## config.mk

```make
export PLATFORM = ihp-sg13g2
export DESIGN_NAME = multicycle_controller
export DESIGN_NICKNAME = d
export VERILOG_FILES = /design/src/rtl/multicycle_controller.sv
export SDC_FILE = /design/constraint.sdc
export NUM_CORES = 1
export LEC_CHECK = 0
export BUFFER_PORTS_ARGS = -buffer_cell sg13g2_buf_2
export CAP_MARGIN = 5
export CELL_PAD_IN_SITES_DETAIL_PLACEMENT = 1
export CELL_PAD_IN_SITES_GLOBAL_PLACEMENT = 1
export CORE_MARGIN = 24
export CORE_UTILIZATION = 30
export DETAILED_ROUTE_END_ITERATION = 8
export PLACE_DENSITY_LB_ADDON = 0.12
export SLEW_MARGIN = 10
export SYNTH_ARGS = -nofsm -noshare
export SYNTH_HDL_FRONTEND = slang
export SYNTH_SLANG_ARGS = --single-unit
```

## constraint.sdc

```tcl
create_clock -name clk -period 2.1 [get_ports clk]
set_input_delay 0.21 -clock clk [delete_from_list [all_inputs] [get_ports clk]]
set_output_delay 0.21 -clock clk [all_outputs]
set_load 0.005 [all_outputs]
```

## src/rtl/multicycle_controller.sv

```systemverilog
// -----------------------------------------------------------------------------
// multicycle_controller
//
// Moore control FSM for a multi-cycle RV32I-subset datapath that shares one
// memory port for instructions and data. Every instruction runs through
// fetch / decode / execute / memory / writeback steps. The ALU, register file
// and memory are reused across these steps.
//
// Ports:
//   clk, rst      rising-edge clock, asynchronous active-high reset
//   instr         instruction register contents (opcode, funct3, funct7b5 used)
//   eq            ALU zero flag, consulted only for branches
//   mem_ready     memory completes the current access this cycle
//   pc_write, ir_write, reg_write, mem_req, mem_we   datapath enables
//   adr_src, alu_src_a, alu_src_b, alu_ctrl,
//   result_src, imm_src                              datapath mux selects
//   halted        illegal instruction trapped
//   state         current state encoding (debug)
// -----------------------------------------------------------------------------
module multicycle_controller #(
    parameter int DATA_WIDTH = 32
) (
    input  logic                  clk,
    input  logic                  rst,
    input  logic [DATA_WIDTH-1:0] instr,
    input  logic                  eq,
    input  logic                  mem_ready,
    output logic                  pc_write,
    output logic                  ir_write,
    output logic                  reg_write,
    output logic                  mem_req,
    output logic                  mem_we,
    output logic                  adr_src,
    output logic [1:0]            alu_src_a,
    output logic [1:0]            alu_src_b,
    output logic [2:0]            alu_ctrl,
    output logic [1:0]            result_src,
    output logic [2:0]            imm_src,
    output logic                  halted,
    output logic [3:0]            state
);

    typedef enum logic [3:0] {
        S_FETCH    = 4'd0,
        S_DECODE   = 4'd1,
        S_MEMADR   = 4'd2,
        S_MEMREAD  = 4'd3,
        S_MEMWB    = 4'd4,
        S_MEMWRITE = 4'd5,
        S_EXEC_R   = 4'd6,
        S_EXEC_I   = 4'd7,
        S_ALUWB    = 4'd8,
        S_BRANCH   = 4'd9,
        S_LUI      = 4'd10,
        S_HALT     = 4'd15
    } state_t;

    localparam logic [6:0] OP_R   = 7'b0110011;
    localparam logic [6:0] OP_I   = 7'b0010011;
    localparam logic [6:0] OP_LW  = 7'b0000011;
    localparam logic [6:0] OP_SW  = 7'b0100011;
    localparam logic [6:0] OP_BR  = 7'b1100011;
    localparam logic [6:0] OP_LUI = 7'b0110111;

    // Opcode/funct3 combinations the datapath can execute.
    function automatic logic is_legal(input logic [6:0] op, input logic [2:0] f3);
        logic ok;
        case (op)
            OP_R, OP_I: begin
                case (f3)
                    3'b000, 3'b010, 3'b110, 3'b111: ok = 1'b1;
                    default:                        ok = 1'b0;
                endcase
            end
            OP_LW, OP_SW: ok = (f3 == 3'b010);
            OP_BR:        ok = (f3 == 3'b000) || (f3 == 3'b001);
            OP_LUI:       ok = 1'b1;
            default:      ok = 1'b0;
        endcase
        return ok;
    endfunction

    // ALU operation for R/I arithmetic; sub only when the caller allows it.
    function automatic logic [2:0] alu_from_f3(input logic [2:0] f3, input logic use_sub);
        logic [2:0] op;
        case (f3)
            3'b000:  op = use_sub ? 3'b001 : 3'b000;
            3'b010:  op = 3'b101;
            3'b110:  op = 3'b011;
            3'b111:  op = 3'b010;
            default: op = 3'b000;
        endcase
        return op;
    endfunction

    state_t      state_r;
    state_t      state_next_s;
    logic [6:0]  opcode_s;
    logic [2:0]  funct3_s;
    logic        funct7b5_s;
    logic        pc_write_s;
    logic        ir_write_s;
    logic        reg_write_s;
    logic        mem_req_s;
    logic        mem_we_s;
    logic        halted_s;
    logic        unused_s;

    assign opcode_s   = instr[6:0];
    assign funct3_s   = instr[14:12];
    assign funct7b5_s = instr[30];
    assign unused_s   = ^{instr[DATA_WIDTH-1:31], instr[29:15], instr[11:7]};

    // State register.
    always_ff @(posedge clk or posedge rst) begin
        if (rst) begin
            state_r <= S_FETCH;
        end else begin
            state_r <= state_next_s;
        end
    end

    // Next-state and per-state datapath controls.
    always_comb begin
        state_next_s = state_r;
        pc_write_s   = 1'b0;
        ir_write_s   = 1'b0;
        reg_write_s  = 1'b0;
        mem_req_s    = 1'b0;
        mem_we_s     = 1'b0;
        halted_s     = 1'b0;
        adr_src      = 1'b0;
        alu_src_a    = 2'b00;
        alu_src_b    = 2'b00;
        alu_ctrl     = 3'b000;
        result_src   = 2'b00;
        imm_src      = 3'b000;
        case (state_r)
            S_FETCH: begin
                // PC + 4 is computed and written back directly from the ALU.
                mem_req_s  = 1'b1;
                alu_src_b  = 2'b10;
                result_src = 2'b10;
                if (mem_ready) begin
                    ir_write_s   = 1'b1;
                    pc_write_s   = 1'b1;
                    state_next_s = S_DECODE;
                end else begin
                    state_next_s = S_FETCH;
                end
            end
            S_DECODE: begin
                // oldPC + B-immediate lands in ALUOut as the branch target.
                alu_src_a = 2'b01;
                alu_src_b = 2'b01;
                imm_src   = 3'b010;
                if (!is_legal(opcode_s, funct3_s)) begin
                    state_next_s = S_HALT;
                end else begin
                    case (opcode_s)
                        OP_LW, OP_SW: state_next_s = S_MEMADR;
                        OP_R:         state_next_s = S_EXEC_R;
                        OP_I:         state_next_s = S_EXEC_I;
                        OP_BR:        state_next_s = S_BRANCH;
                        OP_LUI:       state_next_s = S_LUI;
                        default:      state_next_s = S_HALT;
                    endcase
                end
            end
            S_MEMADR: begin
                alu_src_a = 2'b10;
                alu_src_b = 2'b01;
                if (opcode_s == OP_SW) begin
                    imm_src      = 3'b001;
                    state_next_s = S_MEMWRITE;
                end else begin
                    imm_src      = 3'b000;
                    state_next_s = S_MEMREAD;
                end
            end
            S_MEMREAD: begin
                mem_req_s = 1'b1;
                adr_src   = 1'b1;
                if (mem_ready) begin
                    state_next_s = S_MEMWB;
                end else begin
                    state_next_s = S_MEMREAD;
                end
            end
            S_MEMWB: begin
                reg_write_s  = 1'b1;
                result_src   = 2'b01;
                state_next_s = S_FETCH;
            end
            S_MEMWRITE: begin
                mem_req_s = 1'b1;
                mem_we_s  = 1'b1;
                adr_src   = 1'b1;
                if (mem_ready) begin
                    state_next_s = S_FETCH;
                end else begin
                    state_next_s = S_MEMWRITE;
                end
            end
            S_EXEC_R: begin
                alu_src_a    = 2'b10;
                alu_src_b    = 2'b00;
                alu_ctrl     = alu_from_f3(funct3_s, funct7b5_s);
                state_next_s = S_ALUWB;
            end
            S_EXEC_I: begin
                alu_src_a    = 2'b10;
                alu_src_b    = 2'b01;
                imm_src      = 3'b000;
                alu_ctrl     = alu_from_f3(funct3_s, 1'b0);
                state_next_s = S_ALUWB;
            end
            S_ALUWB: begin
                reg_write_s  = 1'b1;
                result_src   = 2'b00;
                state_next_s = S_FETCH;
            end
            S_BRANCH: begin
                // rd1 - rd2 drives eq; ALUOut still holds the target.
                alu_src_a  = 2'b10;
                alu_src_b  = 2'b00;
                alu_ctrl   = 3'b001;
                result_src = 2'b00;
                if (funct3_s == 3'b000) begin
                    pc_write_s = eq;
                end else if (funct3_s == 3'b001) begin
                    pc_write_s = ~eq;
                end else begin
                    pc_write_s = 1'b0;
                end
                state_next_s = S_FETCH;
            end
            S_LUI: begin
                alu_src_a    = 2'b11;
                alu_src_b    = 2'b01;
                imm_src      = 3'b011;
                state_next_s = S_ALUWB;
            end
            S_HALT: begin
                halted_s     = 1'b1;
                state_next_s = S_HALT;
            end
            default: begin
                // Unused encodings trap on the next edge.
                state_next_s = S_HALT;
            end
        endcase
    end

    // Reset suppresses every write enable immediately, even mid-access.
    always_comb begin
        if (rst) begin
            pc_write  = 1'b0;
            ir_write  = 1'b0;
            reg_write = 1'b0;
            mem_req   = 1'b0;
            mem_we    = 1'b0;
            halted    = 1'b0;
        end else begin
            pc_write  = pc_write_s;
            ir_write  = ir_write_s;
            reg_write = reg_write_s;
            mem_req   = mem_req_s;
            mem_we    = mem_we_s;
            halted    = halted_s;
        end
    end

    assign state = state_r;

endmodule

```

* Word level (Yosys, flattened, before mapping)
Cells that the tools add are included.
** Word-level totals
- Flip-flop bits (word level) :: 4
- Input port bits :: 36
- Output and inout port bits :: 23
- Logic and storage cells :: 71
** Cells by class
- Eq/ne operators :: 21
- Muxes and demuxes :: 35
- Bitwise logic cells :: 1
- Reductions and logical operators :: 13
** Operators with widths (count)
- 4-bit case mux with 7 select lines :: 1
- 7-bit by 6-bit equality test with 1-bit output, second input constant :: 3
- 1-bit two-way mux :: 20
- 4-bit case mux with 5 select lines :: 1
- 3-bit case mux with 3 select lines :: 2
- 4-bit by 3-bit equality test with 1-bit output, second input constant :: 4
- 4-bit equality test, second input constant :: 4
- 2-bit case mux with 3 select lines :: 2
- 3-bit case mux with 4 select lines :: 1
- 4-bit OR reduction :: 3
- 3-bit two-way mux :: 3
- 3-bit OR reduction :: 3
- 4-bit by 2-bit equality test with 1-bit output, second input constant :: 2
- 2-bit case mux with 2 select lines :: 2
- 2-bit OR reduction :: 4
- 7-bit by 2-bit equality test with 1-bit output, second input constant :: 1
- 7-bit by 5-bit equality test with 1-bit output, second input constant :: 1
- 7-bit equality test, second input constant :: 1
- 3-bit equality test, second input constant :: 2
- 4-bit by 1-bit equality test with 1-bit output, second input constant :: 1
- 4-bit logical NOT :: 1
- 4-bit two-way mux :: 1
- 1-bit case mux with 4 select lines :: 1
- 3-bit by 1-bit equality test with 1-bit output, second input constant :: 1
- 5 further kinds :: 5

* Depth between registers and ports, before layout
Gate-level depths: netlist of the first run.
- Depth in word-level cells :: 7
- Gate-level depth with buffers :: 7
- Mapped depth without buffers :: 5

* Worst setup path before layout of the first run
OpenSTA, ideal clock, no wires.
- Path kind :: flip-flop to output port
- From :: register state_r[1], in the netlist state[1]
- To :: output port pc_write
- Data arrival time :: 797 ps
- Data required time :: 1890 ps
- Slack :: 1093 ps
- Stages on the path, launching flop included :: 5
- Buffers on the path :: 1
- Cells stage by stage :: dfrbpq_1 buf_4 nor4_1 and3_1 a21o_1
** Between the ends
- Cells in the longest elaborated chain, start to end :: 3
- Elaborated cells between the ends (all ways) :: 4
- Classes of those cells :: eq/ne: 1; mux: 2; reduce/logical: 1
** Ends and longest elaborated chain
- start: declaration :: line 96 : state_t state_r;
- start signal: assignment :: line 119 : state_r <= state_next_s;
- 4-bit equality test or 4-bit logical NOT (tied branches) :: line 138 : case (state_r)
- 1-bit case mux with 2 select lines (*) :: line 138
- 1-bit two-way mux (*) :: line 257 : if (rst) begin
- end: declaration :: line 28 : output logic pc_write,
Every way passes the cells marked *; elsewhere a longest branch is shown, timed or not.

* Final worst setup path of the first run
- From :: register state_r[3], in the netlist state[3]
- To :: output port pc_write
The elaborated chain is that of the path after synthesis.

==> results of run 1 <==
synthesized netlist by cell type, types with 2 or more instances:
master and count:
nor4_1 6, inv_1 7, nor2b_1 4, nor3_1 7, and4_1 2, nand2_1 5, nand2b_1 2, dfrbpq_1 4
nor2_1 18, nor2b_2 2, buf_1 7, o21ai_1 8, buf_2 4, a22oi_1 3, and2_1 2, a21oi_1 12
nand3b_1 4, and3_1 2, a21o_1 2
layout make-up:
cell class / instances / area, um2 / share of cell area
Clock buffer: 3 / 27.2 / 0.0182
Inverter: 7 / 38.1 / 0.0255
Multi-Input combinational cell: 86 / 826 / 0.553
Sequential cell: 4 / 196 / 0.131
Tie cell: 1 / 7.26 / 0.00486
Timing Repair Buffer: 46 / 399 / 0.267
final timing paths:
path	to	start	cells past startpoint
worst min register to register	state[1]	state[3]	3
max in group asynchronous	state[3]	rst	2
worst max register to register	state[2]	state[2]	7
worst max-delay path	pc_write	state[3]	6
worst min-delay path	state[2]	instr[2]	4
min in group asynchronous	state[1]	rst	2
stage by stage:
stage / util / area (um2) / std cells / hold WS, ns / worst slack (ns)
after global placement: 0.385 / 1470 / 144 / 0.453 / 0.800
after global routing: 0.393 / 1490 / 147 / 0.410 / 0.561
after CTS: 0.393 / 1490 / 147 / 0.368 / 0.644
after detailed placement: 0.385 / 1470 / 144 / 0.448 / 0.799
final: 0.393 / 1490 / 147 / 0.367 / 0.675
after floorplan: - / 1190 / 111 / 0.371 / 1.09
layer usage:
metal | global-route usage | part of all wire | vias up
Metal4 | 0 | 0.012 | 0
Metal1 | - | - | 451
Metal2 | 0.103 | 0.54 | 371
Metal3 | 0.0672 | 0.44 | 10
Metal5 | 0 | 0 | -
tightest hold or removal path, cell delays in order:
cell,delay (ns)
buf_2,0.07
nor3_2,0.06
o21ai_1,0.05
nand3b_1,0.07
power groups by stage:
stage	combinational (W)	sequential [W]	clock, W
global placement	0.0000265	0.0000927	0
global route	0.0000311	0.0000918	0.0000519
detailed placement	0.0000268	0.0000927	0
CTS	0.0000269	0.0000919	0.0000468
finish	0.0000267	0.0000920	0.0000458
floorplan	0.0000126	0.0000927	0
cell families (layout without fill, tap and decap cells):
group	count (synthesis)	count (layout)	share of synthesized area
AO/OA/AOI/OAI	25	25	0.201
other	1	1	0.00609
buffers and inverters	20	56	0.137
flip-flops	4	4	0.164
AND/OR/NAND/NOR	59	59	0.467
XOR/XNOR	2	2	0.0244
==> reports/metrics.csv, run 1 <==
stage;metric;value;unit
yosys;synthTopCellsByArea;dfrbpq_1 16%, nor2_1 11%, a21oi_1 9.1%;
timing;timing.setup.tns;0;ns
cts;ctsHtreeMaxLevel;1;
power;p_leak;131;nW
detailed_routing;drt_first_iter_violations;40;
yosys;ys_ff_latch;4;
timing;fin_crit;1.43;ns
yosys;synth_area;1190;um2
die;boundaryPins;59;
grt;gr-total-overflow;0;
detailed_routing;wl_metal4;41;um
setup_path;path_class;flop to output port;
yosys;ys_types;29;
detailed_routing;drtPass1Iterations;4;
timing;rsz0062_at_grt;false;
detailed_routing;wl_per_cell;23.5;um
cts;clock_path_buffers;2;
placement;place.gp.congestion;0.507;
cts;cts_root_buf;buf_2;
finish;fillers;326;
finish;syn_to_final_growth;25.3;%
timing;setup_viol;0;
min_path;hp-class;primary input to flop;
cts;cts_buffers;3;
die;die_x;111;um
detailed_routing;dr_wl_metal3;1530;um
cts;clk_pin_slew;0.03;ns
setup_path;critPathRequiredTime;1.89;ns
power;p_total;0.000164;W
die;dieArea;12300;um2
die;core;3800;um2
setup_path;cp_top_family;simple AND/OR/NAND/NOR gates;
power;p_seq_frac;0.559;
power;comb_power_share;0.162;
yosys;syn_inst;111;
setup_path;crit_chain;buf_1 > nor2b_1 > nand2_1 > nor4_1 > a21o_1 > buf_2;
detailed_routing;post-route-drc-count;0;
setup_path;max_stage_delay;0.21;ns
timing;post-route-period-util;0.679;
yosys;yosysSeqAreaShare;0.164;
yosys;synth_nets;147;
yosys;ys_warn_count;1;
yosys;syn_area_per_cell;10.7;um2
cts;cts_tree;done;
timing;report.final.slew_viol_count;0;
placement;dp_hpwl;2930;um
cts;clock_sinks;4;
detailed_routing;avgViaCountPerCell;5.66;
setup_path;start_kind;flop;
finish;largest_reg_flops;4;
setup_path;crit_fanout;7;
timing;drv_fanout;0;
job;maxCapViolCount;0;
finish;layout_commonest_cell;buf_2;
timing;slew-limit-headroom;0.866;
cts;cts_setup_buffers;0;
power;internal_power;0.000132;W
grt;grt_use_total;0.0415;
detailed_routing;metal2_length;1880;um
timing;fmax;0.702;GHz
setup_path;crit_buf_inv;2;
cts;cts_hold_buf;0;
power;ir_drop;0.000215;V
die;initial_core_util;0.313;
setup_path;reg2reg_slack;1.02;ns
timing;hold_viol;0;
power;cellPowerDensity;110;nW/um2
yosys;yosysTopAreaCellShare;0.164;
grt;antenna_found_initial;0;
timing;worstMarginPinSlew;0.336;ns
power;p_sw_frac;0.196;
power;p_sw;0.0000322;W
detailed_routing;wirelength;3460;um
timing;skew;0.00293;ns
placement;portBuffers;36;
finish;final_cell_mix;39 x buf_2, 18 x nor2_1, 12 x a21oi_1;
grt;grt_pass1_vias;928;
power;pwr-share-clk;0.279;
cts;cts_resized;0;
cts;clk_latency;0.13;ns
yosys;ys.flop_type;dfrbpq_1;
setup_path;cp-end-kind;output port;
finish;nets;185;
finish;antennaDiodeCount;0;
die;rows;16;
die;dieHeight;111;um
status;status;finished, final reports clean;
setup_path;cp_slowest_cell;nor4_1;
setup_path;cp.arrival;1.22;ns
finish;drive_gt1_frac;0.286;
grt;grt_first_pass_wirelength;5820;um
die;nWellTaps;0;
yosys;synth_largest_area_cell;dfrbpq_1;
detailed_routing;num_vias;832;
grt;grt_start_max_net_pins;9;
detailed_routing;ant_nets;0;
Note: power is estimated with default switching activity, not from simulation.
==> inputs of run 2 (changes only) <==
- ABC_AREA: not set -> 1
- CORE_UTILIZATION: 30 -> 23
- clock period: 2.1 -> 1.3 ns (I/O delays scaled with it)
==> run 2 against run 1 <==
Against the previous run:
- critical endpoint is now alu_ctrl[0]
- cell count stayed put
- hold slack worse by 0.078 ns
- clock-buffer cell count is the same
- sequential share of layout area up 0.76 points
==> reports/metrics.csv, run 2 <==
stage;metric;value;unit;change
timing;post-route-period-util;0.896;;
min_path;min_path_cells;4;;unchanged
detailed_routing;avgViaCountPerCell;5.19;;-8.3%
die;boundaryPins;59;;unchanged
power;cellPowerDensity;188;nW/um2;+71%
timing;report.final.slew_viol_count;0;;unchanged
placement;place.gp.congestion;0.516;;+1.8%
yosys;synth_commonest_cells;23 x nor2_1, 17 x inv_1, 15 x nand2_1, 11 x nand3_1;;
grt;grt_first_pass_wirelength;5610;um;-3.6%
yosys;ys_ff_latch;4;;unchanged
finish;postLayoutCellArea;1410;um2;-5.5%
grt;gr-total-overflow;0;;unchanged
cts;cts_root_buf;buf_2;;
setup_path;crit_fanout;4;;-3
timing;hold_viol;0;;unchanged
cts;clk_pin_slew;0.03;ns;about the same
job;maxCapViolCount;0;;unchanged
die;rows;17;;+1
placement;portBuffers;36;;unchanged
timing;worstMarginPinSlew;0.197;ns;-0.140 ns
timing;setup_viol;0;;unchanged
detailed_routing;num_vias;763;;-8.3%
finish;syn_to_final_growth;31.2;%;
placement;dp_hpwl;3100;um;+6.0%
cts;cts_tree;done;;
yosys;yosysSeqAreaShare;0.182;;+0.0177
yosys;yosysMostFrequentCell;nor2_1;;
timing;drv_fanout;0;;unchanged
finish;nets;185;;unchanged
timing;skew;0.00329;ns;+0.000362 ns
finish;layout_commonest_cell;buf_2;;
detailed_routing;drt_first_iter_violations;16;;-60%
timing;fin_crit;1.16;ns;
yosys;synth_area;1080;um2;-9.7%
finish;antennaDiodeCount;0;;unchanged
finish;drive_gt1_frac;0.361;;+0.0748
die;dieArea;13500;um2;+9.9%
detailed_routing;wirelength;3520;um;+1.6%
setup_path;critPathRequiredTime;1.17;ns;-0.72 ns
yosys;ys_warn_count;1;;unchanged
die;initial_core_util;0.246;;-0.0678
yosys;syn_area_per_cell;9.69;um2;-9.7%
detailed_routing;drtPass1Iterations;3;;-1
setup_path;path_class;flop to output port;;
die;nWellTaps;0;;unchanged
grt;antenna_found_initial;0;;unchanged
power;p_leak;174;nW;+33%
placement;post_dp_cell_area;1380;um2;-5.8%
setup_path;cp-end-kind;output port;;
die;die_x;116;um;+4.8%
detailed_routing;post-route-drc-count;0;;unchanged
yosys;ys.flop_type;dfrbpq_1;;
grt;grt_pass1_vias;864;;-6.9%
timing;holdWs;0.288;ns;-0.0785 ns
grt;grt_start_max_net_pins;8;;-1
power;ir_drop;0.00108;V;+400%
finish;final_cell_mix;39 x buf_2, 23 x nor2_1, 17 x inv_1;;
detailed_routing;wl_per_cell;23.9;um;+1.6%
yosys;syn_inst;111;;unchanged
placement;dp_slack;0.279;ns;-0.520 ns
detailed_routing;ant_nets;0;;unchanged
die;core;4380;um2;+15%
detailed_routing;dr_wl_metal3;1480;um;-3.7%
yosys;yosysTopAreaCellShare;0.182;;+0.0177
timing;slew-limit-headroom;0.922;;+0.0557
yosys;synth_largest_area_cell;dfrbpq_1;;
cts;clock_sinks;4;;unchanged
cts;ctsHtreeMaxLevel;1;;unchanged
detailed_routing;wl_metal4;2;um;-95%
yosys;synthTopCellsByArea;dfrbpq_1 18%, nor2_1 16%, nand2_1 10%;;
setup_path;start_kind;flop;;
grt;grt_use_total;0.0362;;-0.00532
timing;fin_ws;0.135;ns;-0.539 ns
cts;cts_hold_buf;0;;unchanged
setup_path;cp.arrival;1.03;ns;-0.19 ns
cts;cts_buffers;3;;unchanged
detailed_routing;metal2_length;2040;um;+8.0%
yosys;ys_types;22;;-24%
timing;fmax;0.859;GHz;
setup_path;r2r_cells;7;;unchanged
cts;clock_path_buffers;2;;unchanged
cts;clk_latency;0.14;ns;about the same
finish;largest_reg_flops;4;;unchanged
yosys;synth_nets;147;;unchanged
min_path;hp-class;primary input to flop;;
status;status;finished, final reports clean;;
die;dieHeight;116;um;+4.8%
finish;fin_util;0.322;;-0.0704
## run 2: cell count changes after synthesis, sizes merged, moves of 5 or more
| cell | delta |
|---|---|
| a21oi | -6 |
| buf | -10 |
| inv | +14 |
| nand2 | +16 |
| nand3 | +10 |
| nor2 | +6 |
| o21ai | -5 |
## run 2: power breakdown
group           total, W  switching (W)  internal [W]
combinational  0.0000402      0.0000220     0.0000182
clock          0.0000764      0.0000312     0.0000450
sequential      0.000149              0      0.000149
total           0.000265      0.0000533      0.000212
## run 2: repair_timing
action / CTS / global route
setup buffers: 0 / 0
gates resized for setup: 0 / 1
setup endpoints to repair: 0 / 1
## run 2: final timing paths
| kind | from | end | slack [ns] |
|---|---|---|---|
| setup reg to reg | state[1] | state[2] | 0.29 |
| hold reg to reg | state[3] | state[1] | 0.48 |
| hold / removal | mem_ready | state[1] | 0.29 |
| min in group asynchronous | rst | state[1] | 0.31 |
| max in group asynchronous | rst | state[3] | 0.97 |
| setup / recovery | state[2] | alu_ctrl[0] | 0.14 |
## run 2: cell type report
type                            instances  area (um2)
Clock buffer                            3        27.2
Sequential cell                         4         196
Fill cell                             373        2970
Tie cell                                1        7.26
Multi-Input combinational cell         82         726
Inverter                               21         129
Timing Repair Buffer                   36         327
## run 2: metrics by stage
stage	setup TNS, ns	std cells	power, W
6_report	0	147	0.000265
5_1_grt	-0.0213	147	0.000282
4_1_cts	0	147	0.000267
3_5_place_dp	0	144	0.000190
3_3_place_gp	0	144	0.000189
2_1_floorplan	0	111	0.000166
## run 2: layer usage
metal | vias up | part of all wire | track usage
Metal1 | 423 | - | -
Metal2 | 338 | 0.58 | 0.0956
Metal3 | 2 | 0.42 | 0.0541
Metal4 | 0 | 0.00057 | 0
Metal5 | - | 0 | 0
## run 2: cells by family after synthesis
family / Yosys count / share of synthesized area
buffers and inverters: 24 / 0.140
and+or+nand+nor: 71 / 0.570
xor gates and xnor gates: 1 / 0.0135
other: 1 / 0.00675
AOI/OAI and AO/OA: 10 / 0.0877
DFF: 4 / 0.182
## run 2: critical path, stage by stage (launching register included)
cell,delay [ns]
dfrbpq_1,0.23
inv_2,0.07
nor2_2,0.09
inv_1,0.06
nor2_1,0.10
nand2_2,0.09
a21oi_1,0.10
nand2b_1,0.08
buf_2,0.08
==> inputs of run 3 (changes only) <==
- REMOVE_ABC_BUFFERS: not set -> 1
- SLEW_MARGIN: 10 -> not set
==> run 3 against run 2 <==
Against the previous run:
- combinational power hardly changed
- critical endpoint unchanged
- hold slack worse by 0.0057 ns
- sequential power hardly changed
- highest routed layer unchanged
==> reports/metrics.csv, run 3 (synthesis gave the netlist of run 2 again) <==
stage;metric;value;unit;change
status;status;finished, final reports clean;;
min_path;hp-class;primary input to flop;;
cts;ctsHtreeMaxLevel;1;;unchanged
detailed_routing;avgViaCountPerCell;5.16;;-0.52%
detailed_routing;wirelength;3480;um;-1.0%
cts;cts_buffers;3;;unchanged
finish;drive_gt1_frac;0.361;;unchanged
placement;dp_slack;0.261;ns;-0.0183 ns
finish;layout_commonest_cell;buf_2;;
power;p_leak;173;nW;-0.91%
setup_path;cp.arrival;1.02;ns;about the same
detailed_routing;post-route-drc-count;0;;unchanged
min_path;min_path_cells;4;;unchanged
timing;rsz0062_at_grt;false;;
finish;syn_to_final_growth;31.2;%;unchanged
grt;grt_use_total;0.0339;;-0.00229
grt;grt_pass1_vias;811;;-6.1%
setup_path;cp-end-kind;output port;;
cts;cts_hold_buf;0;;unchanged
die;dieArea;13500;um2;unchanged
die;initial_core_util;0.246;;unchanged
die;die_x;116;um;unchanged
timing;drv_fanout;0;;unchanged
die;boundaryPins;59;;unchanged
finish;final_cells;147;;unchanged
grt;grt_start_max_net_pins;8;;unchanged
timing;setup_viol;0;;unchanged
job;maxCapViolCount;0;;unchanged
timing;slew-limit-headroom;0.921;;about the same
detailed_routing;num_vias;759;;-0.52%
cts;cts_setup_buffers;0;;unchanged
placement;portBuffers;36;;unchanged
detailed_routing;wl_per_cell;23.7;um;-1.0%
die;rows;17;;unchanged
finish;largest_reg_flops;4;;unchanged
timing;hold_viol;0;;unchanged
finish;final_cell_mix;39 x buf_2, 23 x nor2_1, 17 x inv_1;;
detailed_routing;ant_nets;0;;unchanged
power;cellPowerDensity;188;nW/um2;-0.10%
timing;timing.setup.tns;0;ns;unchanged
cts;clock_path_buffers;2;;unchanged
placement;place_inst;144;;unchanged
cts;clk_pin_slew;0.03;ns;about the same
timing;fmax;0.872;GHz;+1.5%
timing;report.final.slew_viol_count;0;;unchanged
setup_path;crit_fanout;4;;unchanged
setup_path;r2r_cells;7;;unchanged
die;nWellTaps;0;;unchanged
timing;worstMarginPinSlew;0.197;ns;+0.000405 ns
timing;fin_ws;0.153;ns;+0.0171 ns
die;dieHeight;116;um;unchanged
timing;skew;0.00101;ns;-0.00228 ns
setup_path;reg2reg_slack;0.29;ns;about the same
placement;place.gp.congestion;0.545;;+5.6%
setup_path;start_kind;flop;;
grt;antenna_found_initial;0;;unchanged
detailed_routing;drtPass1Iterations;4;;+1
cts;clock_sinks;4;;unchanged
timing;fin_crit;1.15;ns;-0.0171 ns
cts;cts_root_buf;buf_2;;
finish;nets;185;;unchanged
timing;post-route-period-util;0.883;;-0.0132
setup_path;critPathRequiredTime;1.17;ns;about the same
cts;clk_latency;0.14;ns;about the same
die;core;4380;um2;unchanged
power;ir_drop;0.00296;V;+170%
setup_path;path_class;flop to output port;;
cts;cts_tree;done;;
placement;dp_hpwl;3080;um;-0.73%
grt;gr-total-overflow;0;;unchanged
grt;grt_first_pass_wirelength;5230;um;-6.8%
detailed_routing;drt_first_iter_violations;38;;+22
power;p_total;0.000265;W;-0.10%
finish;antennaDiodeCount;0;;unchanged
[run 3: area by class of cell]
cell class,count,area (um2)
fillers,373,2970
multi-input cells,82,726
repair buffers,36,327
flip-flops and latches,4,196
inverters,21,129
clock buffers,3,27.2
tie cells,1,7.26
[run 3: repair_timing]
| item | CTS | global route |
|---|---|---|
| gates resized for setup | 0 | 1 |
| hold endpoints to repair | 0 | 0 |
| endpoints found under the setup margin | 0 | 1 |
[run 3: per-stage QoR]
| step | util | cell area, um2 | hold slack (ns) |
|---|---|---|---|
| floorplan | - | 1050 | 0.285 |
| global placement | 0.315 | 1380 | 0.420 |
| detailed placement | 0.315 | 1380 | 0.415 |
| CTS | 0.321 | 1410 | 0.284 |
| global route | 0.322 | 1410 | 0.308 |
| finish | 0.322 | 1410 | 0.283 |
[run 3: path summary, 6_finish.rpt]
path / from / endpoint
worst max-delay path: state[2] / alu_ctrl[0]
max in group asynchronous: rst / state[2]
worst max register to register: state[1] / state[2]
worst min register to register: state[3] / state[1]
min in group asynchronous: rst / state[1]
worst min-delay path: mem_ready / state[1]
[run 3: per-layer routing]
layer,global-route usage,vias up,part of all wire,routed length [um]
Metal2,0.0830,333,0.56,1960
Metal1,-,422,-,-
Metal3,0.0556,4,0.43,1510
Metal4,0,0,0.0017,6
Metal5,0,-,0,0
[run 3: worst max-delay path: stages (launching register included)]
cell,delay [ns]
dfrbpq_1,0.22
inv_2,0.07
nor2_2,0.09
inv_1,0.06
nor2_1,0.11
nand2_2,0.08
a21oi_1,0.09
nand2b_1,0.08
buf_2,0.08
[run 3: report_power, final]
group | internal, W | switching [W] | total, W
clock | 0.0000450 | 0.0000309 | 0.0000760
combinational | 0.0000182 | 0.0000221 | 0.0000403
sequential | 0.000149 | 0 | 0.000149
total | 0.000212 | 0.0000530 | 0.000265
